[config.mk]
export PLATFORM = asap7
export DESIGN_NAME = lb_frame_sequencer
export DESIGN_NICKNAME = d
export VERILOG_FILES = /design/src/rtl/lb_pkg.sv /design/src/rtl/lb_beat_counter.sv /design/src/rtl/lb_frame_sequencer.sv
export SDC_FILE = /design/constraint.sdc
export NUM_CORES = 1
export LEC_CHECK = 0
export ABC_AREA = 1
export BUFFER_PORTS_ARGS = -buffer_cell BUFx2_ASAP7_75t_R
export CORE_MARGIN = 2
export CORE_UTILIZATION = 56
export CORNER = TC
export CTS_BUF_LIST = BUFx4_ASAP7_75t_R BUFx8_ASAP7_75t_R
export DETAILED_ROUTE_END_ITERATION = 12
export PLACE_DENSITY = 0.94
export SLEW_MARGIN = 20
export SYNTH_ARGS = -nofsm -noshare
export SYNTH_HDL_FRONTEND = slang
export SYNTH_SLANG_ARGS = --single-unit
export TNS_END_PERCENT = 20
[constraint.sdc]
# times in ps, capacitances in fF
create_clock -name clk -period 460 [get_ports clk]
set_input_delay 138 -clock clk [delete_from_list [all_inputs] [get_ports clk]]
set_output_delay 138 -clock clk [all_outputs]
set_load 2 [all_outputs]
[src/rtl/lb_pkg.sv]
// Shared types and sizing helpers for the padded 3x3 line-buffer frame sequencer.
package lb_pkg;

  typedef enum logic [2:0] {
    ST_IDLE  = 3'd0,
    ST_FILL  = 3'd1,
    ST_FLUSH = 3'd2,
    ST_DRAIN = 3'd3,
    ST_DONE  = 3'd4
  } lb_state_t;

  localparam int unsigned DEF_IMG_WIDTH     = 256;
  localparam int unsigned DEF_IMG_HEIGHT    = 256;
  localparam int unsigned DEF_FLUSH_EXTRA   = 2;
  localparam int unsigned DEF_DRAIN_TIMEOUT = 1024;

  localparam int unsigned PIX_BEATS   = DEF_IMG_WIDTH * DEF_IMG_HEIGHT;
  localparam int unsigned FLUSH_BEATS = DEF_IMG_WIDTH + DEF_FLUSH_EXTRA;

  function automatic int unsigned pix_beats(input int unsigned w, input int unsigned h);
    return w * h;
  endfunction

  function automatic int unsigned flush_beats(input int unsigned w, input int unsigned extra);
    return w + extra;
  endfunction

  // Bits needed to hold every value 0..max_val inclusive.
  function automatic int unsigned cnt_width(input int unsigned max_val);
    return $clog2(max_val + 1);
  endfunction

endpackage

[src/rtl/lb_beat_counter.sv]
// Up-counter with synchronous clear/enable; 'last' flags that the next enabled step reaches TERMINAL.
module lb_beat_counter
  import lb_pkg::*;
#(
  parameter int unsigned TERMINAL = 4
) (
  input  logic clk,
  input  logic rst,
  input  logic clr,
  input  logic en,
  output logic last
);

  localparam int unsigned WIDTH = cnt_width(TERMINAL);

  logic [WIDTH-1:0] count;

  always_ff @(posedge clk) begin
    if (rst || clr) begin
      count <= '0;
    end else if (en) begin
      count <= count + 1'b1;
    end
  end

  assign last = (count == WIDTH'(TERMINAL - 1));

endmodule

[src/rtl/lb_frame_sequencer.sv]
// Frame controller: feeds one frame into the line buffer, flushes the last row, then waits for all windows.
module lb_frame_sequencer
  import lb_pkg::*;
#(
  parameter int unsigned NUM_CHANNELS  = 8,
  parameter int unsigned DATA_WIDTH    = 8,
  parameter int unsigned IMG_WIDTH     = DEF_IMG_WIDTH,
  parameter int unsigned IMG_HEIGHT    = DEF_IMG_HEIGHT,
  parameter int unsigned FLUSH_EXTRA   = DEF_FLUSH_EXTRA,
  parameter int unsigned DRAIN_TIMEOUT = DEF_DRAIN_TIMEOUT
) (
  input  logic                                       clk,
  input  logic                                       rst,
  input  logic                                       i_start,
  input  logic                                       i_abort,
  input  logic                                       s_valid,
  output logic                                       s_ready,
  input  logic [NUM_CHANNELS*DATA_WIDTH-1:0]         s_data,
  input  logic                                       m_ready,
  output logic                                       lb_valid,
  output logic [NUM_CHANNELS*DATA_WIDTH-1:0]         lb_data,
  input  logic                                       win_valid,
  output logic                                       o_busy,
  output logic                                       o_done,
  output logic                                       o_error,
  output logic [$clog2(IMG_WIDTH*IMG_HEIGHT+1)-1:0]  o_win_cnt
);

  localparam int unsigned PIX     = pix_beats(IMG_WIDTH, IMG_HEIGHT);
  localparam int unsigned FLUSH_N = flush_beats(IMG_WIDTH, FLUSH_EXTRA);
  localparam int unsigned WIN_W   = cnt_width(PIX);

  lb_state_t        state, state_next;
  logic             start, accept, push_flush;
  logic             pix_last, flush_last, to_last, to_clr, to_fire, frame_done;
  logic [WIN_W-1:0] win_cnt, win_cnt_next;

  assign start      = (state == ST_IDLE) && i_start;
  assign s_ready    = (state == ST_FILL) && m_ready;
  assign accept     = s_valid && s_ready;
  assign push_flush = (state == ST_FLUSH) && m_ready;
  assign to_clr     = start || (win_valid && (state != ST_IDLE));

  lb_beat_counter #(.TERMINAL(PIX)) u_pix_cnt (
    .clk (clk), .rst (rst), .clr (start), .en (accept), .last (pix_last)
  );

  lb_beat_counter #(.TERMINAL(FLUSH_N)) u_flush_cnt (
    .clk (clk), .rst (rst), .clr (start), .en (push_flush), .last (flush_last)
  );

  lb_beat_counter #(.TERMINAL(DRAIN_TIMEOUT)) u_timeout_cnt (
    .clk (clk), .rst (rst), .clr (to_clr), .en (state == ST_DRAIN), .last (to_last)
  );

  // Saturating window count; the DRAIN exit decision looks at the post-update value.
  always_comb begin
    win_cnt_next = win_cnt;
    if ((state != ST_IDLE) && win_valid && (win_cnt != WIN_W'(PIX))) begin
      win_cnt_next = win_cnt + 1'b1;
    end
  end

  assign frame_done = (win_cnt_next == WIN_W'(PIX));
  assign to_fire    = (state == ST_DRAIN) && !win_valid && to_last && !frame_done;

  always_comb begin
    state_next = state;
    case (state)
      ST_IDLE:  if (i_start) state_next = ST_FILL;
      ST_FILL:  if (accept && pix_last) state_next = ST_FLUSH;
      ST_FLUSH: if (push_flush && flush_last) state_next = ST_DRAIN;
      ST_DRAIN: if (frame_done || to_fire) state_next = ST_DONE;
      ST_DONE:  state_next = ST_IDLE;
      default:  state_next = ST_IDLE;
    endcase
    if ((state != ST_IDLE) && i_abort) begin
      state_next = ST_IDLE;
    end
  end

  always_ff @(posedge clk) begin
    if (rst) begin
      state    <= ST_IDLE;
      lb_valid <= 1'b0;
      lb_data  <= '0;
      win_cnt  <= '0;
      o_error  <= 1'b0;
    end else begin
      state    <= state_next;
      lb_valid <= accept || push_flush;
      if (accept) begin
        lb_data <= s_data;
      end else if (push_flush) begin
        lb_data <= '0;
      end
      win_cnt <= start ? '0 : win_cnt_next;
      if (start) begin
        o_error <= 1'b0;
      end else if (to_fire && !i_abort) begin
        o_error <= 1'b1;
      end
    end
  end

  assign o_busy    = (state != ST_IDLE);
  assign o_done    = (state == ST_DONE);
  assign o_win_cnt = win_cnt;

endmodule

==> results of run 1 <==
-- registers in the layout, indices dropped and copies added, names as in the netlist --
name	count
lb_data	64
lb_valid	1
o_error	1
o_win_cnt	17
state	3
u_flush_cnt.count	9
u_pix_cnt.count	17
u_timeout_cnt.count	11
-- Yosys cell counts --
cell | count | area, µm²
OAI22x1 | 1 | 0.146
NAND3x1 | 16 | 2.57
NOR2x2 | 3 | 0.437
AND5x1 | 5 | 0.583
AOI21x1 | 21 | 2.45
OR2x2 | 2 | 0.175
AND3x2 | 1 | 0.102
AO21x1 | 18 | 1.57
AO32x1 | 64 | 7.46
AND2x2 | 85 | 7.44
NOR2x1 | 67 | 5.86
XOR2x2 | 6 | 0.962
NAND2x1 | 39 | 3.41
NOR3x1 | 11 | 1.76
NAND2x2 | 3 | 0.437
INVx3 | 1 | 0.0729
OA21x2 | 19 | 1.94
DFFHQNx1 | 123 | 35.9
INVx1 | 141 | 6.17
XNOR2x2 | 1 | 0.160
AND4x1 | 4 | 0.408
OR3x1 | 1 | 0.0875
AOI211x1 | 1 | 0.175
INVx2 | 3 | 0.175
OA211x2 | 1 | 0.117
AND3x1 | 37 | 3.24
BUFx3 | 1 | 0.0875
BUFx2 | 32 | 2.33
OR4x1 | 2 | 0.204
OAI21x1 | 11 | 1.28
-- how the worst min path moves through the flow --
stage | from | to | slack, ps | depth (start not counted)
2_1_floorplan | o_error | o_error | 52 | 1
3_3_place_gp | o_error | o_error | 54 | 1
3_5_place_dp | o_error | o_error | 55 | 1
4_1_cts | o_error | o_error | 55 | 1
5_1_grt | o_error | o_error | 56 | 1
6_report | o_error | o_error | 55 | 1
-- where the power goes --
| part | internal (mW) | switching [mW] | total [mW] | leakage, nW |
|---|---|---|---|---|
| Sequential | 0.349 | 0.00990 | 0.359 | 27.0 |
| Clock | 0.159 | 0.129 | 0.288 | 5.79 |
| Combinational | 0.0784 | 0.128 | 0.206 | 66.3 |
-- routing by layer --
| layer | vias up | part of all wire (%) | global-route usage (%) |
|---|---|---|---|
| M7 | - | 0 | 0 |
| M6 | 0 | 0 | 0 |
| M5 | 0 | 8.7 | 4.68 |
| M4 | 130 | 11 | 4.01 |
| M3 | 428 | 48 | 17.2 |
| M2 | 3385 | 32 | 16.3 |
| M1 | 2651 | - | - |
-- placed cells by master (no fill, tap or decap), drive strengths merged, types with 11 or more instances in the layout --
cell and instances:
BUF 185, INV 155, DFFHQN 123, AND2 85, NOR2 70, AO32 64
NAND2 42, AND3 38, AOI21 21, OA21 19, AO21 18, NAND3 16
OAI21 11, NOR3 11
-- cell families after synthesis --
logic type             count (synthesis)  share of synthesized area (%)
AO/OA/AOI/OAI                        136                           17.3
XOR/XNOR                               7                           1.28
buffers and inverters                178                           10.1
flip-flops                           123                           40.9
AND/OR/NAND/NOR                      276                           30.5
-- final cells by class --
class / count / area share, %
inverters: 145 / 6.15
flip-flops and latches: 123 / 34.4
repair buffers: 163 / 11.5
well taps: 90 / 2.51
clock buffers: 22 / 3.48
multi-input cells: 419 / 41.2
clock inverters: 10 / 0.768
==> impl_metrics.toml, run 1 <==
[timing]
maxSlewViolCount = 0
finalHoldViolCount = 0
rsz0062_at_grt = "no"
timing.final.crit_share_pct = 87.2
tightest_slew_ps = 155
fin_skew_ps = 4.23
slew_headroom_pct = 51.6
clock.fmax_mhz = 2490
setup_violations = 0
hold_ws_ps = 54.7
min_period_ps = 401
setup_slack_ps = 58.8
tns_ps = 0

[power_and_ir_drop]
total_power_mw = 0.853
power_density_nw_per_um2 = 8170
worst_ir_drop_vdd_v = 0.00248
p_leak_nw = 99.0

[finish]
seqCellArea_um2 = 35.9
diodes = 0
multi_input_area_um2 = 43.0
drive_gt1_share_pct = 36.3
fill_cells = 678
stdcell_area_um2 = 104
final_cell_count_no_fill = 972
area_delta_synth_final_pct = 19.0
nNetsFinal = 940
post-route-util_pct = 69.2

[synthesis]
syn_nets = 791
postSynthCellCount = 720
avgSynthCellArea_um2 = 0.122
yosys_warnings = 1
synth-seq-cells = 123
seq_area_frac_synth_pct = 40.9
syn_area_um2 = 87.7
ys_types = 30

[worst_setup_path]
cp_slowest_cell = "DFFHQNx1"
worstSetupPathType = "flop to output pin"
reg2reg_depth = 8
end_kind = "output pin"
cp_max_fo = 4
crit_path_max_incr_delay_ps = 67
critPathArrivalTime_ps = 263
r2r-end = "lb_data[15]"
ff2ff_setup_slack_ps = 88
crit_path_end = "s_ready"
path_buf_inv = 2
cpLargestDelayFamily = "simple AND/OR/NAND/NOR gates"
r2r-start = "state[0]"
worstSetupStartpointType = "flop"
cp.required_ps = 322
worst-path-stages = 4
path_cells = "INVx1 -> AND3x1 -> AND2x2 -> BUFx2"
startpoint = "state[0]"

[detailed_routing]
drt_wl_total_um = 1900
final_antenna_net_count = 0
num_vias = 6594
drtPass1Iterations = 4
routedWlPerCell_um = 1.96
initialDrtViolationCount = 202
m2_length_um = 611
drcViolationCount = 0
viasPerCell = 6.78
wl_m4_um = 206
m3WireLength_um = 920

[grt]
grt_max_degree = 69
grt_pass1_wl_um = 2980
track_usage_pct = 8.60
grt-ovfl-total = 0
grt_pass1_vias = 6155

[place]
post-place-cells = 940
pre_cts_slack_ps = 41.9
dpl_cell_area_um2 = 99.9
numPortBuffers = 156
dpl.hpwl_um = 1430
gp_congestion = 0.551

[clocking]
path_clk_slew_ps = 16
tritoncts = "built"
cts_made_buffers = 17
clock_sinks = 123
cts_root_buf = "BUFx4"
postCtsSetupBuffers = 0
cts.htree.levels = 4
clock_latency_ps = 77
ctsHoldBuffers = 0
clock_path_buffers = 2
ctsResizeCount = 0

[floorplan]
core_um2 = 151
start_util_pct = 58.1
die_area_um2 = 273
fp.dieW_um = 16.5
rows = 45
die_h_um = 16.5
ios = 157

[worst_hold_path]
min_path_type = "flop to flop"

[status]
outcome = "finished, final reports clean"

[flow_run]
cap_violations = 0
No activity file was read; power rests on OpenSTA's default activity.
==> run 2: changes to the inputs <==
--- a/config.mk
+++ b/config.mk
@@ -5,14 +5,13 @@
 export SDC_FILE = /design/constraint.sdc
 export NUM_CORES = 1
 export LEC_CHECK = 0
-export ABC_AREA = 1
 export BUFFER_PORTS_ARGS = -buffer_cell BUFx2_ASAP7_75t_R
 export CORE_MARGIN = 2
 export CORE_UTILIZATION = 56
 export CORNER = TC
 export CTS_BUF_LIST = BUFx4_ASAP7_75t_R BUFx8_ASAP7_75t_R
 export DETAILED_ROUTE_END_ITERATION = 12
-export PLACE_DENSITY = 0.94
+export PLACE_DENSITY = 0.95
 export SLEW_MARGIN = 20
 export SYNTH_ARGS = -nofsm -noshare
 export SYNTH_HDL_FRONTEND = slang
==> impl_metrics.toml, run 2 <==
[status]
outcome = "finished, final reports clean"

[flow_run]
cap_violations = 0

[floorplan]
rows = 44
core_um2 = 144
start_util_pct = 57.8
die_area_um2 = 263
fp.dieW_um = 16.2
ios = 157
die_h_um = 16.2

[synthesis]
synth_area_leaders = "DFFHQNx1 43%, NAND2x1 9.9%, OR3x1 9.9%"
async_flop_share_pct = 0
synthTopCellsByCount = "123 x DFFHQNx1, 99 x INVx1, 94 x NAND2x1, 94 x OR3x1, 66 x AOI21x1"
syn_nets = 740
yosys_warnings = 1
synth_most_common_cell = "DFFHQNx1"
ys_types = 26
seq_area_frac_synth_pct = 43.0
postSynthCellCount = 669
synth-seq-cells = 123
syn_area_um2 = 83.5
synth_top_area_share_pct = 43.0
yosys.area.top_type = "DFFHQNx1"
avgSynthCellArea_um2 = 0.125
synthFlopType = "DFFHQNx1"

[place]
numPortBuffers = 156
pre_cts_slack_ps = 0.582
gp_congestion = 0.547
dpl.hpwl_um = 1310

[grt]
grt_pass1_wl_um = 2800
grt-ovfl-total = 0
grt_max_degree = 131
track_usage_pct = 8.13
grt_pass1_vias = 5814

[finish]
nNetsFinal = 898
post-route-util_pct = 70.6
drive_gt1_share_pct = 32.1
layout_commonest_cell = "BUFx2"
area_delta_synth_final_pct = 22.0
diodes = 0
largest_reg_flops = 64
layout_common_cells = "155 x BUFx2, 123 x DFFHQNx1, 99 x INVx1"
top_register = "lb_data"

[timing]
min_period_ps = 410
slew_headroom_pct = 63.4
setup_violations = 0
maxSlewViolCount = 0
timing.final.crit_share_pct = 89.1
tightest_slew_ps = 117
setup_slack_ps = 50.2
tns_ps = 0
fin_skew_ps = 4.41
clock.fmax_mhz = 2440
hold_ws_ps = 65.1
finalHoldViolCount = 0
rsz0062_at_grt = "no"

[detailed_routing]
final_antenna_net_count = 0
num_vias = 6198
initialDrtViolationCount = 163
viasPerCell = 6.68
m2_length_um = 676
drcViolationCount = 0
drt_wl_total_um = 1810
m3WireLength_um = 804
wl_m4_um = 222
highest_layer = "M5"
drtPass1Iterations = 3
routedWlPerCell_um = 1.95

[clocking]
cts.htree.levels = 4
clock_sinks = 123
cts_root_buf = "BUFx4"
ctsHoldBuffers = 0
cts_made_buffers = 17
clock_path_buffers = 2
postCtsSetupBuffers = 0
clock_latency_ps = 77
path_clk_slew_ps = 16
ctsResizeCount = 0
tritoncts = "built"

[power_and_ir_drop]
power_frac_seq_pct = 48.9
power_frac_clock_pct = 42.8
intPower_mw = 0.513
p_leak_nw = 102
switchingPower_mw = 0.161
worst_ir_drop_vdd_v = 0.00198
switching_share_pct = 23.8
power_frac_comb_pct = 8.4
power_density_nw_per_um2 = 6620

[worst_setup_path]
worstSetupPathType = "flop to flop"
cp_max_fo = 6
critPathArrivalTime_ps = 479
cp.required_ps = 529
end_kind = "flop"
worstSetupStartpointType = "flop"

[worst_hold_path]
min_path_type = "flop to flop"
[run 2: final timing paths]
| check | from | end | slack, ps | cells past startpoint |
|---|---|---|---|---|
| min reg2reg | lb_data[52] | lb_data[52] | 65 | 2 |
| min | lb_data[52] | lb_data[52] | 65 | 2 |
| max reg2reg | o_win_cnt[10] | state[0] | 50 | 8 |
| max | o_win_cnt[10] | state[0] | 50 | 8 |
[run 2: cell families (layout without fill, tap and decap cells)]
family / Yosys count / count (layout) / share of synthesized area [%]
flops: 123 / 123 / 43.0
buf+inv: 136 / 307 / 8.46
compound gates: 90 / 90 / 12.6
simple gates: 300 / 300 / 32.1
xor+xnor: 20 / 20 / 3.86
[run 2: critical path, cell delays in order, from the launching register on]
cell	delay, ps
DFFHQNx1	72
OR5x1	61
OR2x2	32
OR5x1	57
XNOR2x1	28
OR4x1	37
OR5x1	55
AO21x1	28
OA211x2	31
[run 2: cell type report]
type | count | area [µm²]
clock inverter | 10 | 0.787
timing repair buffer | 176 | 14.1
clock buffer | 22 | 3.70
inverter | 99 | 4.33
multi-input combinational | 410 | 40.5
sequential | 123 | 35.9
tap | 88 | 2.57
fill | 716 | 42.5
[run 2: metal layers]
metal / vias up / global-route usage, %
M1: 2497 / -
M2: 3239 / 18.2
M3: 384 / 14.7
M4: 78 / 3.41
M5: 0 / 3.57
M6: 0 / 0
M7: - / 0
[run 2: power by group through the flow]
stage                     registers [mW]  logic, mW  clock network [mW]
final                              0.329     0.0563               0.288
after floorplan                    0.339     0.0346                   0
after global routing               0.329     0.0591               0.302
after global placement             0.339     0.0547                   0
after detailed placement           0.340     0.0551                   0
after CTS                          0.329     0.0554               0.290
[run 2: metrics by stage]
stage | std cells | instance area [µm²] | total power, mW
3_3_place_gp | 894 | 96.5 | 0.394
6_report | 928 | 102 | 0.674
4_1_cts | 926 | 101 | 0.675
3_5_place_dp | 894 | 96.5 | 0.395
2_1_floorplan | 669 | 83.5 | 0.374
5_1_grt | 928 | 102 | 0.690
==> run 3: changes to the inputs <==
--- a/config.mk
+++ b/config.mk
@@ -6,12 +6,12 @@
 export NUM_CORES = 1
 export LEC_CHECK = 0
 export BUFFER_PORTS_ARGS = -buffer_cell BUFx2_ASAP7_75t_R
-export CORE_MARGIN = 2
-export CORE_UTILIZATION = 56
+export CORE_MARGIN = 3
+export CORE_UTILIZATION = 51
 export CORNER = TC
 export CTS_BUF_LIST = BUFx4_ASAP7_75t_R BUFx8_ASAP7_75t_R
 export DETAILED_ROUTE_END_ITERATION = 12
-export PLACE_DENSITY = 0.95
+export PLACE_DENSITY = 0.91
 export SLEW_MARGIN = 20
 export SYNTH_ARGS = -nofsm -noshare
 export SYNTH_HDL_FRONTEND = slang
==> constraint.sdc (replaced) <==
# times in ps, capacitances in fF
create_clock -name clk -period 360 [get_ports clk]
set_input_delay 108 -clock clk [delete_from_list [all_inputs] [get_ports clk]]
set_output_delay 108 -clock clk [all_outputs]
set_load 2 [all_outputs]
==> impl_metrics.toml, run 3 (same netlist as run 2, synthesis figures left out) <==
[status]
outcome = "finished with violations"
violations = "setup timing"

[detailed_routing]
final_antenna_net_count = 0
initialDrtViolationCount = 136
viasPerCell = 6.45
drt_wl_total_um = 1940
drcViolationCount = 0
num_vias = 6189
routedWlPerCell_um = 2.02
drtPass1Iterations = 4

[floorplan]
rows = 46
start_util_pct = 52.7
die_area_um2 = 353
core_um2 = 158
ios = 157
fp.dieW_um = 18.8
die_h_um = 18.8

[finish]
largest_reg_flops = 64
top_register = "lb_data"
nNetsFinal = 927
stdcell_area_um2 = 104
drive_gt1_share_pct = 34.6
layout_commonest_cell = "BUFx2"
diodes = 0
fill_cells = 798
layout_common_cells = "155 x BUFx2, 123 x DFFHQNx1, 99 x INVx1"
area_delta_synth_final_pct = 24.4

[place]
dpl.hpwl_um = 1510
pre_cts_slack_ps = -66.7
numPortBuffers = 156
gp_congestion = 0.538
dpl_cell_area_um2 = 99.4

[power_and_ir_drop]
worst_ir_drop_vdd_v = 0.00294
power_density_nw_per_um2 = 8140
p_leak_nw = 105

[clocking]
clock_path_buffers = 2
clock_sinks = 123
cts_root_buf = "BUFx4"
cts_made_buffers = 17
tritoncts = "built"
clock_latency_ps = 77
cts.htree.levels = 4
path_clk_slew_ps = 16

[timing]
timing.final.crit_share_pct = 102
min_period_ps = 369
maxSlewViolCount = 0
tns_ps = -15.2
setup_violations = 3
tightest_slew_ps = 224
setup_slack_ps = -8.78
rsz0062_at_grt = "yes"
slew_headroom_pct = 30.0
clock.fmax_mhz = 2710
finalHoldViolCount = 0
fin_skew_ps = 5.01

[worst_setup_path]
cp.required_ps = 429
cp_max_fo = 4
worstSetupStartpointType = "flop"
end_kind = "flop"
critPathArrivalTime_ps = 438
worstSetupPathType = "flop to flop"

[grt]
grt_pass1_wl_um = 2950
grt_pass1_vias = 5800
grt_max_degree = 109
track_usage_pct = 6.59
grt-ovfl-total = 0

[worst_hold_path]
min_path_type = "input port to flop"

[flow_run]
cap_violations = 0
==> run 3: cell types whose count changed in the layout (fill, tap and decap cells not counted), sizes merged <==
| cell | previous run | this run |
|---|---|---|
| INV | 109 | 107 |
| BUF | 198 | 227 |
==> run 3: final timing paths <==
check | from | endpoint | slack, ps | depth (start not counted)
max | o_win_cnt[0] | state[0] | -9 | 9
min | rst | lb_data[30] | 51 | 2
max reg2reg | o_win_cnt[0] | state[0] | -9 | 9
min reg2reg | lb_data[37] | lb_data[37] | 65 | 2
==> run 3: where the power goes <==
part	internal [mW]	total, mW	leakage, nW	switching [mW]
clock	0.198	0.349	5.43	0.150
combinational	0.0329	0.0748	72.9	0.0419
sequential	0.417	0.421	27.0	0.00354
==> run 3: what timing repair did <==
action                     in CTS  in global routing
setup endpoints to repair       5                  7
setup buffers                   2                  0
gates cloned                    0                  0
hold buffers                    0                  0
gates resized for setup         0                  1
pin swaps                       8                  8
hold endpoints to repair        0                  0
==> run 3: cell type report <==
cell class / count / area, µm² / area share, %
Clock inverter: 8 / 0.539 / 0.520
Inverter: 99 / 4.33 / 4.17
Tap cell: 92 / 2.68 / 2.59
Clock buffer: 22 / 3.63 / 3.50
Timing Repair Buffer: 205 / 15.9 / 15.3
Sequential cell: 123 / 35.9 / 34.6
Multi-Input combinational cell: 410 / 40.8 / 39.3
==> run 3: metal layers <==
layer	global-route usage [%]	wire [µm]	vias up
M1	-	-	2554
M2	13.6	688	3190
M3	11.8	813	361
M4	3.97	297	84
M5	3.19	138	0
M6	0	0	0
M7	0	0	-
==> run 3: per-stage QoR <==
| stage | utilization (%) | total power, mW | instances | hold slack, ps |
|---|---|---|---|---|
| 2_1_floorplan | - | 0.478 | 669 | 62.9 |
| 5_1_grt | 65.6 | 0.864 | 959 | 48.0 |
| 3_5_place_dp | 62.8 | 0.508 | 927 | 64.7 |
| 3_3_place_gp | 62.8 | 0.507 | 927 | 64.5 |
| 6_report | 65.6 | 0.844 | 959 | 51.5 |
| 4_1_cts | 65.5 | 0.847 | 959 | 50.1 |
==> run 3: critical path, stage by stage, from the launching register on <==
cell      delay [ps]
DFFHQNx1          53
OR2x2             28
OR4x1             46
BUFx3             26
OR4x1             37
XNOR2x2           28
OR4x1             36
OR5x1             48
AO21x1            27
OA211x2           31
